==> src/rtl/i2s_transmitter_if.sv <==
// Bundle of the upstream sample handshake and the I2S bus pins of i2s_transmitter.
// The master modport is the transmitter's view; slave is the upstream source / DAC side.
interface i2s_transmitter_if #(
    parameter int bits_per_word = 16
);
    logic                     data_valid;
    logic                     data_ready;
    logic [bits_per_word-1:0] data_in_0;
    logic [bits_per_word-1:0] data_in_1;
    logic                     i2s_data;
    logic                     bck;
    logic                     lrck;

    modport master (
        input  data_valid,
        input  data_in_0,
        input  data_in_1,
        output data_ready,
        output i2s_data,
        output bck,
        output lrck
    );

    modport slave (
        output data_valid,
        output data_in_0,
        output data_in_1,
        input  data_ready,
        input  i2s_data,
        input  bck,
        input  lrck
    );
endinterface

==> src/rtl/i2s_transmitter.sv <==
// Philips I2S master transmitter: derives bck/lrck from the system clock and shifts stereo samples MSB first.
// Optional saturating underrun counter on o_underrun_count when I2S_TX_UNDERRUN_COUNT_EN is defined.
module i2s_transmitter #(
    parameter int bits_per_word = 16,
    parameter int bck_divisor   = 4
) (
    input  logic                 i_clock,
    input  logic                 i_reset,
    i2s_transmitter_if.master    i2s_bus,
    output logic                 o_underrun
`ifdef I2S_TX_UNDERRUN_COUNT_EN
    ,
    output logic [15:0]          o_underrun_count
`endif
);
    localparam int FRAME_BITS = 2 * bits_per_word;
    localparam int DIV_W      = $clog2(bck_divisor);
    localparam int BIT_W      = $clog2(FRAME_BITS);

    localparam logic [DIV_W-1:0] DIV_LAST = DIV_W'(bck_divisor - 1);
    localparam logic [DIV_W-1:0] DIV_HALF = DIV_W'(bck_divisor / 2);
    localparam logic [DIV_W-1:0] DIV_ONE  = DIV_W'(1);
    localparam logic [BIT_W-1:0] BIT_LAST = BIT_W'(FRAME_BITS - 1);
    localparam logic [BIT_W-1:0] BIT_WORD = BIT_W'(bits_per_word);
    localparam logic [BIT_W-1:0] BIT_ONE  = BIT_W'(1);

    logic [DIV_W-1:0]      r_div_cnt;
    logic [BIT_W-1:0]      r_bit_cnt;
    logic                  r_bck;
    logic                  r_lrck;
    logic                  r_i2s_data;
    logic                  r_data_ready;
    logic                  r_underrun;
    logic [FRAME_BITS-1:0] r_shift;
    logic [FRAME_BITS-1:0] r_hold;

    logic                  w_fe;
    logic                  w_wrap;
    logic                  w_accept;
    logic                  w_underrun_event;
    logic [DIV_W-1:0]      w_div_next;
    logic [BIT_W-1:0]      w_bit_next;

    // fe is the last system clock of a bck period; bck, lrck and data all move on that edge.
    assign w_fe             = (r_div_cnt == DIV_LAST);
    assign w_wrap           = w_fe && (r_bit_cnt == BIT_LAST);
    assign w_div_next       = w_fe ? '0 : r_div_cnt + DIV_ONE;
    assign w_bit_next       = w_wrap ? '0 : (w_fe ? r_bit_cnt + BIT_ONE : r_bit_cnt);
    assign w_accept         = i2s_bus.data_valid && r_data_ready;
    assign w_underrun_event = w_wrap && r_data_ready;

    // NOTE: every state register below uses <= so all of them see the pre-edge values of each other.
    always_ff @(posedge i_clock) begin
        if (i_reset) begin
            r_div_cnt    <= '0;
            r_bit_cnt    <= '0;
            r_bck        <= 1'b0;
            r_lrck       <= 1'b0;
            r_i2s_data   <= 1'b0;
            r_data_ready <= 1'b1;
            r_underrun   <= 1'b0;
            r_shift      <= '0;
        end else begin
            r_div_cnt  <= w_div_next;
            r_bck      <= (w_div_next >= DIV_HALF);
            r_bit_cnt  <= w_bit_next;
            r_lrck     <= (w_bit_next >= BIT_WORD);
            r_underrun <= w_underrun_event;

            // The output flop lags the shifter by one slot, giving the I2S one-bck data delay.
            if (w_fe) begin
                r_i2s_data <= r_shift[FRAME_BITS-1];
                if (w_wrap) begin
                    r_shift <= r_data_ready ? '0 : r_hold;
                end else begin
                    r_shift <= {r_shift[FRAME_BITS-2:0], 1'b0};
                end
            end

            // A sample accepted on the load edge itself is kept for the following frame.
            if (w_wrap && !r_data_ready) begin
                r_data_ready <= 1'b1;
            end else if (w_accept) begin
                r_data_ready <= 1'b0;
            end
        end
    end

    // NOTE: the holding payload needs no reset; r_data_ready alone says whether it is valid.
    always_ff @(posedge i_clock) begin
        if (w_accept) begin
            r_hold <= {i2s_bus.data_in_0, i2s_bus.data_in_1};
        end
    end

`ifdef I2S_TX_UNDERRUN_COUNT_EN
    logic [15:0] r_underrun_count;

    always_ff @(posedge i_clock) begin
        if (i_reset) begin
            r_underrun_count <= '0;
        end else if (w_underrun_event && (r_underrun_count != 16'hFFFF)) begin
            r_underrun_count <= r_underrun_count + 16'd1;
        end
    end

    assign o_underrun_count = r_underrun_count;
`endif

    assign i2s_bus.bck        = r_bck;
    assign i2s_bus.lrck       = r_lrck;
    assign i2s_bus.i2s_data   = r_i2s_data;
    assign i2s_bus.data_ready = r_data_ready;
    assign o_underrun         = r_underrun;
endmodule
==> src/flat_wrapper.sv <==
// flat-port wrapper written by rule: the top's interface ports become plain ports
module i2s_transmitter_flat 
#(
    parameter int bits_per_word = 16,
    parameter int bck_divisor   = 4
)
  (i_clock, i_reset, o_underrun, i2s_bus_data_valid, i2s_bus_data_in_0, i2s_bus_data_in_1, i2s_bus_data_ready, i2s_bus_i2s_data, i2s_bus_bck, i2s_bus_lrck);
  i2s_transmitter_if #(.bits_per_word(bits_per_word)) i2s_bus_i ();
  input  logic i_clock;
  input  logic i_reset;
  output logic o_underrun;
  input wire logic [$bits(i2s_bus_i.data_valid)-1:0] i2s_bus_data_valid;
  input wire logic [$bits(i2s_bus_i.data_in_0)-1:0] i2s_bus_data_in_0;
  input wire logic [$bits(i2s_bus_i.data_in_1)-1:0] i2s_bus_data_in_1;
  output wire logic [$bits(i2s_bus_i.data_ready)-1:0] i2s_bus_data_ready;
  output wire logic [$bits(i2s_bus_i.i2s_data)-1:0] i2s_bus_i2s_data;
  output wire logic [$bits(i2s_bus_i.bck)-1:0] i2s_bus_bck;
  output wire logic [$bits(i2s_bus_i.lrck)-1:0] i2s_bus_lrck;
  assign i2s_bus_i.data_valid = i2s_bus_data_valid;
  assign i2s_bus_i.data_in_0 = i2s_bus_data_in_0;
  assign i2s_bus_i.data_in_1 = i2s_bus_data_in_1;
  assign i2s_bus_data_ready = i2s_bus_i.data_ready;
  assign i2s_bus_i2s_data = i2s_bus_i.i2s_data;
  assign i2s_bus_bck = i2s_bus_i.bck;
  assign i2s_bus_lrck = i2s_bus_i.lrck;
  i2s_transmitter #(.bits_per_word(bits_per_word), .bck_divisor(bck_divisor)) u_core (.i_clock(i_clock), .i_reset(i_reset), .i2s_bus(i2s_bus_i), .o_underrun(o_underrun));
endmodule
==> config.mk <==
export PLATFORM = ihp-sg13g2
export DESIGN_NAME = i2s_transmitter_flat
export DESIGN_NICKNAME = d
export VERILOG_FILES = /design/src/rtl/i2s_transmitter_if.sv /design/src/rtl/i2s_transmitter.sv /design/src/flat_wrapper.sv
export SDC_FILE = /design/constraint.sdc
export NUM_CORES = 1
export LEC_CHECK = 0
export ABC_AREA = 1
export BUFFER_PORTS_ARGS = -buffer_cell sg13g2_buf_2
export CORE_UTILIZATION = 50
export CTS_BUF_LIST = sg13g2_buf_2 sg13g2_buf_4 sg13g2_buf_8
export DETAILED_ROUTE_END_ITERATION = 10
export PLACE_DENSITY = 0.71
export SLEW_MARGIN = 30
export SYNTH_ARGS = -nofsm -noshare
export SYNTH_HDL_FRONTEND = slang
export SYNTH_SLANG_ARGS = --single-unit
export TNS_END_PERCENT = 20
==> constraint.sdc <==
create_clock -name i_clock -period 1.5 [get_ports i_clock]
set_input_delay 0.15 -clock i_clock [delete_from_list [all_inputs] [get_ports i_clock]]
set_output_delay 0.15 -clock i_clock [all_outputs]
set_load 0.1 [all_outputs]
* Word-level counts from Yosys, hierarchy flattened *
Index checks and enable logic that the tools add are counted.

storage, ports and cells
  logic and storage cells = 26
  bits of input ports = 35
  bits in registers = 76

operators by class
  magnitude comparators = 2
  mux-type cells = 5
  equality and inequality tests = 2
  reductions and logical operators = 6
  add/subtract/negate cells = 2

operators by type and width
  cell                                                       number
  two-way mux 32 bit                                         2
  two-way mux 5 bit                                          2
  adder 5 x 1 -> 5 bit (second input constant)               1
  == test 5 bit (second input constant)                      1
  greater-or-equal comparator 5 bit (second input constant)  1
  logical AND 1 bit                                          4
  adder 2 x 1 -> 2 bit (second input constant)               1
  == test 2 bit (second input constant)                      1
  greater-or-equal comparator 2 bit (second input constant)  1
  two-way mux 2 bit                                          1
  OR reduction 2 bit                                         1
  logical NOT 1 bit                                          1

* Longest topological paths before layout *
Gate-level depths: netlist of the first run.

  depth in word-level cells = 4
  depth in mapped cells = 10

* Worst setup path before layout of the first run *
Ideal clock, no wire load.

  path type = register to register
  start point = register u_core.i2s_bus.bck (netlist name)
  end point = register u_core.r_shift[15]
  slack = 0.066 ns
  data arrival time = 1.314 ns
  cell stages (with the launch flop) = 10
  clock period less this slack = 1.434 ns
  path through = dfrbpq_1 nand2_1 buf_2 nor3_2 nand4_1 buf_4 buf_4 nor3_2 nor2_1 nor2b_1

RTL lines
  what                  RTL line               text
  to (signal assigned)  i2s_transmitter.sv:74  r_shift <= r_data_ready ? '0 : r_hold;
  to (signal assigned)  i2s_transmitter.sv:76  r_shift <= {r_shift[FRAME_BITS-2:0], 1'b0};
  to (decl)             i2s_transmitter.sv:34  logic [FRAME_BITS-1:0] r_shift;

==> flow_summary.toml, run 1 <==
[placement]
place.gp.congestion = 0.474
portBuffers = 39
place_hpwl_um = 8210

[clocking]
cts.repair.resized = 0
cts_hold_buf = 31
h-tree-depth = 4
clkSlewWorstSetupHoldPaths_ns = 0.03
clk_latency_ns = 0.34
cts_tree = "built"
clockBufferDepth = 2
cts_setup_buffers = 0
numCtsBuffers = 17
clock-sinks = 74
clock-root-buffer = "buf_4"

[logic_synthesis]
synth_flop_cell = "dfrbpq_1"
synth.top_cells.by_count = "74 x dfrbpq_1, 72 x nor2_1, 69 x inv_1"
synth_area_per_cell_um2 = 14.9
synth_cell_types = 16
yosysTopAreaCell = "dfrbpq_1"
yosys_warnings = 1
synthCells = 453
yosys.area.top_type_share_pct = 53.6
ys_ff_latch = 74
synth_most_common_cell = "dfrbpq_1"
syn-cell-area_um2 = 6770
synth_area_leaders = "dfrbpq_1 54%, a21oi_1 8.4%, nor2_1 7.7%"
ys_seq_area_share_pct = 53.6

[run]
drv_cap = 0

[critical_path]
cp.arrival_ns = 1.58
worst_path_max_delay_cell = "buf_1"
path_delay_family = "simple AND/OR/NAND/NOR gates"
cp_cell_sequence = "nand2_1 -> nor3_2 -> nand4_1 -> buf_1 -> buf_1 -> nand2_1 -> nand2_1 -> nor2_1 -> nor2b_1"
required_ns = 1.72
start_kind = "flip-flop"
regToRegSetupSlack_ns = 0.14
r2r_start = "u_core.i2s_bus.bck"
cp_slowest_stage_delay_ns = 0.21
worst-setup-path-type = "flip-flop to flip-flop"
end_kind = "flip-flop"
cp_common_cell = "nand2_1"
r2r_end = "u_core.r_shift[14]"
path_max_fanout = 8
cp.buffers_inverters = 2
r2r_cells = 9

[cells_and_area]
reg_top3 = "u_core.r_hold x32, u_core.r_shift x32, u_core.r_bit_cnt x4"
fin_util_pct = 66.2
drive_above_1_share_pct = 13.7
nets = 667
diodes = 0
fillers = 675
area_delta_synth_final_pct = 28.2

[power_and_ir_drop]
peakVddDrop_mv = 6.37
cellPowerDensity_nw_per_um2 = 527
power.leakage_nw = 321
p_total_mw = 4.58

[die]
die_h_um = 151
initial_core_util_pct = 51.6
dieArea_um2 = 22900
coreArea_um2 = 13100
rows = 30
nWellTaps = 0
die_w_um = 151
ios = 40

[hold_path]
min_delay_worst_endpoint = "u_core.r_hold[0]"
hp-class = "primary input to flip-flop"
worstHoldStart = "i2s_bus_data_in_1[0]"
worstHoldPathCells = 2

[drt]
wire_per_inst_um = 17.6
metal2_length_um = 6730
antenna_left = 0
metal4_length_um = 171
vias = 3030
wl_metal3_um = 4320
drt-total-wl_um = 11200
dr.pass1.iters = 4
drcViolationCount = 0
vias_per_cell = 4.76
drtIter0Drc = 214

[status]
status = "finished, violations left"
violations = "max-fanout violations"

[global_route]
metal4_usage_pct = 0
grt_use_total_pct = 6.96
grt_start_max_net_pins = 17
gr-usage-metal3_pct = 9.71
grt_pass1_vias = 3130
gr-total-overflow = 0
antenna_found_initial = 0
globalRoutemetal2Util_pct = 19.4
grt_busiest_layer = "Metal2"
grt_pass1_wl_um = 18600

[sta]
setup_viol = 0
setup-tns-final_ns = 0
finClkSkew_ns = 0.00402
rsz0062_at_grt = "no"
fmax_ghz = 0.736
fin_crit_sh_pct = 90.6
fanout_violations = 1
tightest_slew_ns = 0.268
slew_headroom_pct = 89.3
hold_violations = 0
finalMaxSlewViolations = 0
post-route-min-period_ns = 1.36
-- cells by family (layout without fill, tap and decap cells) --
group	count (synthesis)	in the layout	synth area share, %
AO/OA/AOI/OAI	66	66	8.84
AND/OR/NAND/NOR	212	212	27.8
multiplexers	1	1	0.268
other	1	74	0.107
flip-flops	74	74	53.6
buffers and inverters	99	209	9.43
-- through the flow --
step,hold slack (ns),cells,setup WS [ns],area [um2]
2_1_floorplan,0.224,526,0.0658,7300
3_3_place_gp,0.255,581,0.215,7730
3_5_place_dp,0.258,581,0.169,7730
4_1_cts,0.00382,635,0.144,8660
5_1_grt,0.00811,636,0.0105,8680
6_report,0.0260,636,0.141,8680
-- final cells by class --
class,count,area (um2),area share [%]
Multi-Input combinational cell,279,2500,28.8
Inverter,69,376,4.33
Clock buffer,17,392,4.52
Clock inverter,6,32.7,0.376
Tie cell,74,537,6.19
Sequential cell,74,3630,41.8
Timing Repair Buffer,117,1220,14.0
-- worst max-delay path by stage --
stage,end,cells after the start,start
CTS,u_core.r_shift[16],8,u_core.i2s_bus.bck
finish,u_core.r_shift[14],9,u_core.i2s_bus.bck
global placement,u_core.r_shift[16],8,u_core.i2s_bus.bck
floorplan,u_core.r_shift[15],9,u_core.i2s_bus.bck
global route,u_core.r_shift[29],9,u_core.i2s_bus.bck
detailed placement,u_core.r_shift[21],8,u_core.i2s_bus.bck
-- report_power, final --
group / switching (mW) / total [mW] / internal [mW]
Combinational: 0.214 / 0.372 / 0.157
Clock: 0.533 / 1.35 / 0.816
Sequential: 0.0344 / 2.86 / 2.82
Total: 0.782 / 4.58 / 3.80
-- cell usage in the layout (no fill, tap or decap) --
master	instances
inv_1	75
nor3_2	29
dlygate4sd3_1	32
o21ai_1	3
buf_8	16
nand4_1	1
a21oi_1	63
tiehi	74
nor2b_1	33
buf_4	2
nor2_1	72
buf_1	44
nor3_1	8
nand3_1	1
mux2_1	1
dfrbpq_1	74
nand2_1	68
buf_2	40
-- worst register-to-register path, stage by stage (launching register included) --
cell,delay (ns)
dfrbpq_1,0.19
nand2_1,0.14
nor3_2,0.15
nand4_1,0.13
buf_1,0.16
buf_1,0.21
nand2_1,0.07
nand2_1,0.06
nor2_1,0.08
nor2b_1,0.05
-- routing by layer --
metal / part of all wire, % / vias to the layer above
Metal5: 0 / -
Metal4: 1.5 / 0
Metal3: 39 / 35
Metal2: 60 / 1254
Metal1: - / 1741
Note: power is estimated with default switching activity, not from simulation.
==> run 2: changes to the inputs <==
CORE_MARGIN = 22   (was not set)
SKIP_CTS_REPAIR_TIMING = 1   (was not set)
==> run 2 against run 1 <==
Effect of this change:
- the flow still finishes with violations (max-fanout violations)
- cell count stayed put
- sequential share of layout area decreased by 0.10 points
- critical path depth is 1 higher
- utilization down 0.11 points
- global-route usage down 1.0 points
- count of clock-buffer cells in the layout is the same
- critical path type unchanged
- critical endpoint is now u_core.r_shift[11]
- largest power group unchanged
==> flow_summary.toml, run 2 (synthesis results as in run 1) <==
[cells_and_area]
layout_commonest_cell = "inv_1"
final_cell_area_um2 = 8700
nets = 667
drive_above_1_share_pct = 14.3
reg_top3 = "u_core.r_hold x32, u_core.r_shift x32, u_core.r_bit_cnt x4"
diodes = 0
final_cell_mix = "75 x inv_1, 74 x dfrbpq_1, 74 x tiehi"
fin_util_pct = 66.1
area_delta_synth_final_pct = 28.5

[sta]
finalMaxSlewViolations = 0
tightest_slew_ns = 0.247
fmax_ghz = 0.732
fin_ws_ns = 0.133
setup-tns-final_ns = 0
rsz0062_at_grt = "no"
hold_violations = 0
fanout_violations = 1
finClkSkew_ns = 0.00532
fin_crit_sh_pct = 91.1
slew_headroom_pct = 90.2
setup_viol = 0
post-route-min-period_ns = 1.37

[drt]
wl_metal3_um = 4430
metal4_length_um = 97
drtIter0Drc = 182
vias_per_cell = 4.78
antenna_left = 0
drt-total-wl_um = 11100
vias = 3040
dr.pass1.iters = 4
drcViolationCount = 0
metal2_length_um = 6610
topRoutingLayerUsed = "Metal4"
wire_per_inst_um = 17.5

[critical_path]
r2r_start = "u_core.r_div_cnt[0]"
worst-setup-path-type = "flip-flop to flip-flop"
start_kind = "flip-flop"
required_ns = 1.72
crit_end = "u_core.r_shift[11]"
crit_start = "u_core.r_div_cnt[0]"
path_max_fanout = 8
path_delay_family = "simple AND/OR/NAND/NOR gates"
cp_common_cell = "nand2_1"
cp_cell_sequence = "nand2_1 -> nor3_2 -> nand4_1 -> buf_1 -> buf_2 -> buf_1 -> nand2_1 -> nand2_1 -> nor2_1 -> nor2b_1"
end_kind = "flip-flop"
r2r_end = "u_core.r_shift[11]"
cp.buffers_inverters = 3
crit_cells = 10
regToRegSetupSlack_ns = 0.13
cp.arrival_ns = 1.59
r2r_cells = 10
worst_path_max_delay_cell = "dfrbpq_1"
cp_slowest_stage_delay_ns = 0.20

[status]
violations = "max-fanout violations"
status = "finished, violations left"

[global_route]
grt_pass1_wl_um = 17500
grt_use_total_pct = 5.96
grt_start_max_net_pins = 17
gr-total-overflow = 0
grt_pass1_vias = 3025
antenna_found_initial = 0

[power_and_ir_drop]
power_frac_comb_pct = 8.1
clkPwrFrac_pct = 29.3
p_int_mw = 3.80
peakVddDrop_mv = 5.39
seqPwrFrac_pct = 62.6
cellPowerDensity_nw_per_um2 = 524
p_sw_share_pct = 16.8
power.leakage_nw = 324
p_switching_mw = 0.765

[placement]
portBuffers = 39
place_area_um2 = 7740
place.gp.congestion = 0.502
dp_worst_setup_slack_ns = 0.145
place_hpwl_um = 8090

[clocking]
clock-root-buffer = "buf_4"
clock-sinks = 74
cts_tree = "built"
numCtsBuffers = 17
clockBufferDepth = 2
clkSlewWorstSetupHoldPaths_ns = 0.03
clk_latency_ns = 0.34
h-tree-depth = 4

[die]
die_h_um = 160
coreArea_um2 = 13200
dieArea_um2 = 25700
rows = 30
initial_core_util_pct = 51.4
die_w_um = 160
ios = 40
nWellTaps = 0

[hold_path]
hp-class = "primary input to flip-flop"

[run]
drv_cap = 0
[run 2: final cells by class]
type / instances / area [um2]
Fill cell: 681 / 4470
Tie cell: 74 / 537
Sequential cell: 74 / 3630
Inverter: 69 / 376
Clock buffer: 17 / 392
Multi-Input combinational cell: 279 / 2500
Clock inverter: 6 / 32.7
Timing Repair Buffer: 117 / 1240
[run 2: power by group through the flow]
stage | logic [mW] | registers, mW | clock network [mW]
2_1_floorplan | 0.208 | 2.88 | 0
3_3_place_gp | 0.306 | 2.88 | 0
3_5_place_dp | 0.316 | 2.88 | 0
4_1_cts | 0.317 | 2.86 | 1.36
5_1_grt | 0.422 | 2.86 | 1.45
6_report | 0.371 | 2.86 | 1.34
[run 2: stage by stage]
| step | std cells | hold slack [ns] | power (mW) |
|---|---|---|---|
| 2_1_floorplan | 526 | 0.224 | 3.09 |
| 3_3_place_gp | 580 | 0.255 | 3.18 |
| 3_5_place_dp | 580 | 0.266 | 3.20 |
| 4_1_cts | 603 | -0.0571 | 4.54 |
| 5_1_grt | 636 | 0.0383 | 4.73 |
| 6_report | 636 | 0.0563 | 4.56 |
[run 2: routing by layer]
layer	vias to the layer above	global-route usage [%]
Metal1	1742	-
Metal2	1284	16.0
Metal3	14	8.76
Metal4	0	0
Metal5	-	0
[run 2: how the worst min path moves through the flow]
stage                                   start                        end  slack (ns)  cells past startpoint
after floorplan            i2s_bus_data_valid  u_core.i2s_bus.data_ready        0.22                      1
after global placement    u_core.r_div_cnt[0]        u_core.r_div_cnt[0]        0.26                      1
after detailed placement  u_core.r_div_cnt[0]        u_core.r_div_cnt[0]        0.27                      1
after CTS                  i2s_bus_data_valid  u_core.i2s_bus.data_ready       -0.06                      2
after global routing                  i_reset         u_core.r_shift[13]        0.04                      3
final                                 i_reset         u_core.r_shift[13]        0.06                      3
[run 2: worst min-delay path: cells and delay by family]
family,cells,cell delay [ns]
buf+inv,1,0.10
simple gates,1,0.07
compound gates,1,0.04
==> run 3: changes to the inputs <==
CORE_UTILIZATION = 60   (was 50)
PLACE_DENSITY = 0.83   (was 0.71)
==> run 3 against run 2 <==
Effect of this change:
- global-route usage is 1.0 points higher
- largest cell class unchanged
- clock skew down 0.00071 ns
- sequential power about the same
- power fell by 0.23%
- the flow finishes with violations (negative hold slack, max-fanout violations)
- clock power barely moved
- wire length rose by 0.29%
- largest power group unchanged
==> flow_summary.toml, run 3 (synthesis results as in run 1) <==
[status]
status = "finished, violations left"
violations = "negative hold slack, max-fanout violations"

[power_and_ir_drop]
seqPwrFrac_pct = 62.8
power_frac_comb_pct = 8.0
p_total_mw = 4.55
p_switching_mw = 0.763
power.leakage_nw = 192
cellPowerDensity_nw_per_um2 = 531
p_int_mw = 3.79
peakVddDrop_mv = 6.43
clkPwrFrac_pct = 29.2
p_sw_share_pct = 16.8

[cells_and_area]
layout_commonest_cell = "inv_1"
fin_cells = 628
reg_top3 = "u_core.r_hold x32, u_core.r_shift x32, u_core.r_bit_cnt x4"
drive_above_1_share_pct = 14.6
final_cell_mix = "75 x inv_1, 74 x dfrbpq_1, 74 x tiehi"
fin_util_pct = 79.2
final_cell_area_um2 = 8580
area_delta_synth_final_pct = 26.7
nets = 659
diodes = 0

[global_route]
grt_pass1_vias = 2975
grt_start_max_net_pins = 17
antenna_found_initial = 0
grt_use_total_pct = 6.96
gr-total-overflow = 0
grt_pass1_wl_um = 17700

[drt]
metal2_length_um = 6510
drt-total-wl_um = 11200
topRoutingLayerUsed = "Metal4"
drtIter0Drc = 124
antenna_left = 0
drcViolationCount = 0
vias = 3098
dr.pass1.iters = 4
wl_metal3_um = 4190
wire_per_inst_um = 17.8
metal4_length_um = 468
vias_per_cell = 4.93

[die]
ios = 40
dieArea_um2 = 22600
nWellTaps = 0
die_h_um = 150
die_w_um = 150
initial_core_util_pct = 62.5
rows = 27
coreArea_um2 = 10800

[sta]
finClkSkew_ns = 0.00461
rsz0062_at_grt = "no"
fin_ws_ns = 0.211
setup_viol = 0
post-route-min-period_ns = 1.29
setup-tns-final_ns = 0
fmax_ghz = 0.776
fin_crit_sh_pct = 86.0
hold_violations = 1
slew_headroom_pct = 87.8
finalMaxSlewViolations = 0
fanout_violations = 1
tightest_slew_ns = 0.306
hold_ws_ns = -0.00196

[critical_path]
regToRegSetupSlack_ns = 0.21
end_kind = "flip-flop"
crit_end = "u_core.r_shift[27]"
start_kind = "flip-flop"
crit_start = "u_core.i2s_bus.bck"
r2r_end = "u_core.r_shift[27]"
r2r_start = "u_core.i2s_bus.bck"
cp.arrival_ns = 1.50
required_ns = 1.71
path_max_fanout = 8
worst-setup-path-type = "flip-flop to flip-flop"
r2r_cells = 9

[hold_path]
worstHoldPathCells = 3
hp-class = "primary input to flip-flop"

[placement]
dp_worst_setup_slack_ns = 0.221
place_area_um2 = 7740
portBuffers = 39
place_hpwl_um = 8290
place.gp.congestion = 0.496
dp_cells = 580

[clocking]
clk_latency_ns = 0.33
cts_tree = "built"
clock-sinks = 74
clock-root-buffer = "buf_4"
clkSlewWorstSetupHoldPaths_ns = 0.03
numCtsBuffers = 17
clockBufferDepth = 2
h-tree-depth = 4

[run]
drv_cap = 0
## run 3: metal layers
layer   up-vias  global-route usage (%)
Metal1     1725                       -
Metal5        -                       0
Metal3       72                    9.76
Metal4        0                   0.105
Metal2     1301                    19.2
## run 3: power groups by stage
| stage | logic, mW | registers, mW | clock network, mW |
|---|---|---|---|
| 2_1_floorplan | 0.208 | 2.88 | 0 |
| 3_3_place_gp | 0.305 | 2.88 | 0 |
| 3_5_place_dp | 0.319 | 2.88 | 0 |
| 4_1_cts | 0.320 | 2.86 | 1.35 |
| 5_1_grt | 0.413 | 2.86 | 1.42 |
| 6_report | 0.364 | 2.86 | 1.33 |
## run 3: how the worst min path moves through the flow
stage | startpoint | to | slack [ns]
2_1_floorplan | i2s_bus_data_valid | u_core.i2s_bus.data_ready | 0.22
3_3_place_gp | u_core.r_div_cnt[0] | u_core.r_div_cnt[0] | 0.25
3_5_place_dp | u_core.r_div_cnt[0] | u_core.r_div_cnt[0] | 0.28
4_1_cts | i2s_bus_data_valid | u_core.i2s_bus.data_ready | -0.05
5_1_grt | i2s_bus_data_in_0[2] | u_core.r_hold[18] | 0.0003
6_report | i2s_bus_data_in_0[13] | u_core.r_hold[29] | -0.002
## run 3: area by class of cell
cell class	instances	area [um2]
clock buffer	17	392
clock inverter	6	32.7
fill	460	2250
inverter	69	376
multi-input combinational	279	2500
sequential	74	3630
tie	74	537
timing repair buffer	109	1120
## run 3: worst max-delay path, cell delays in order, from the launching register on
cell	delay, ns
dfrbpq_1	0.20
nand2_1	0.09
nor3_2	0.13
nand4_1	0.14
buf_1	0.18
buf_1	0.19
nand2_1	0.07
nand2_1	0.07
nor2_1	0.06
nor2b_1	0.04
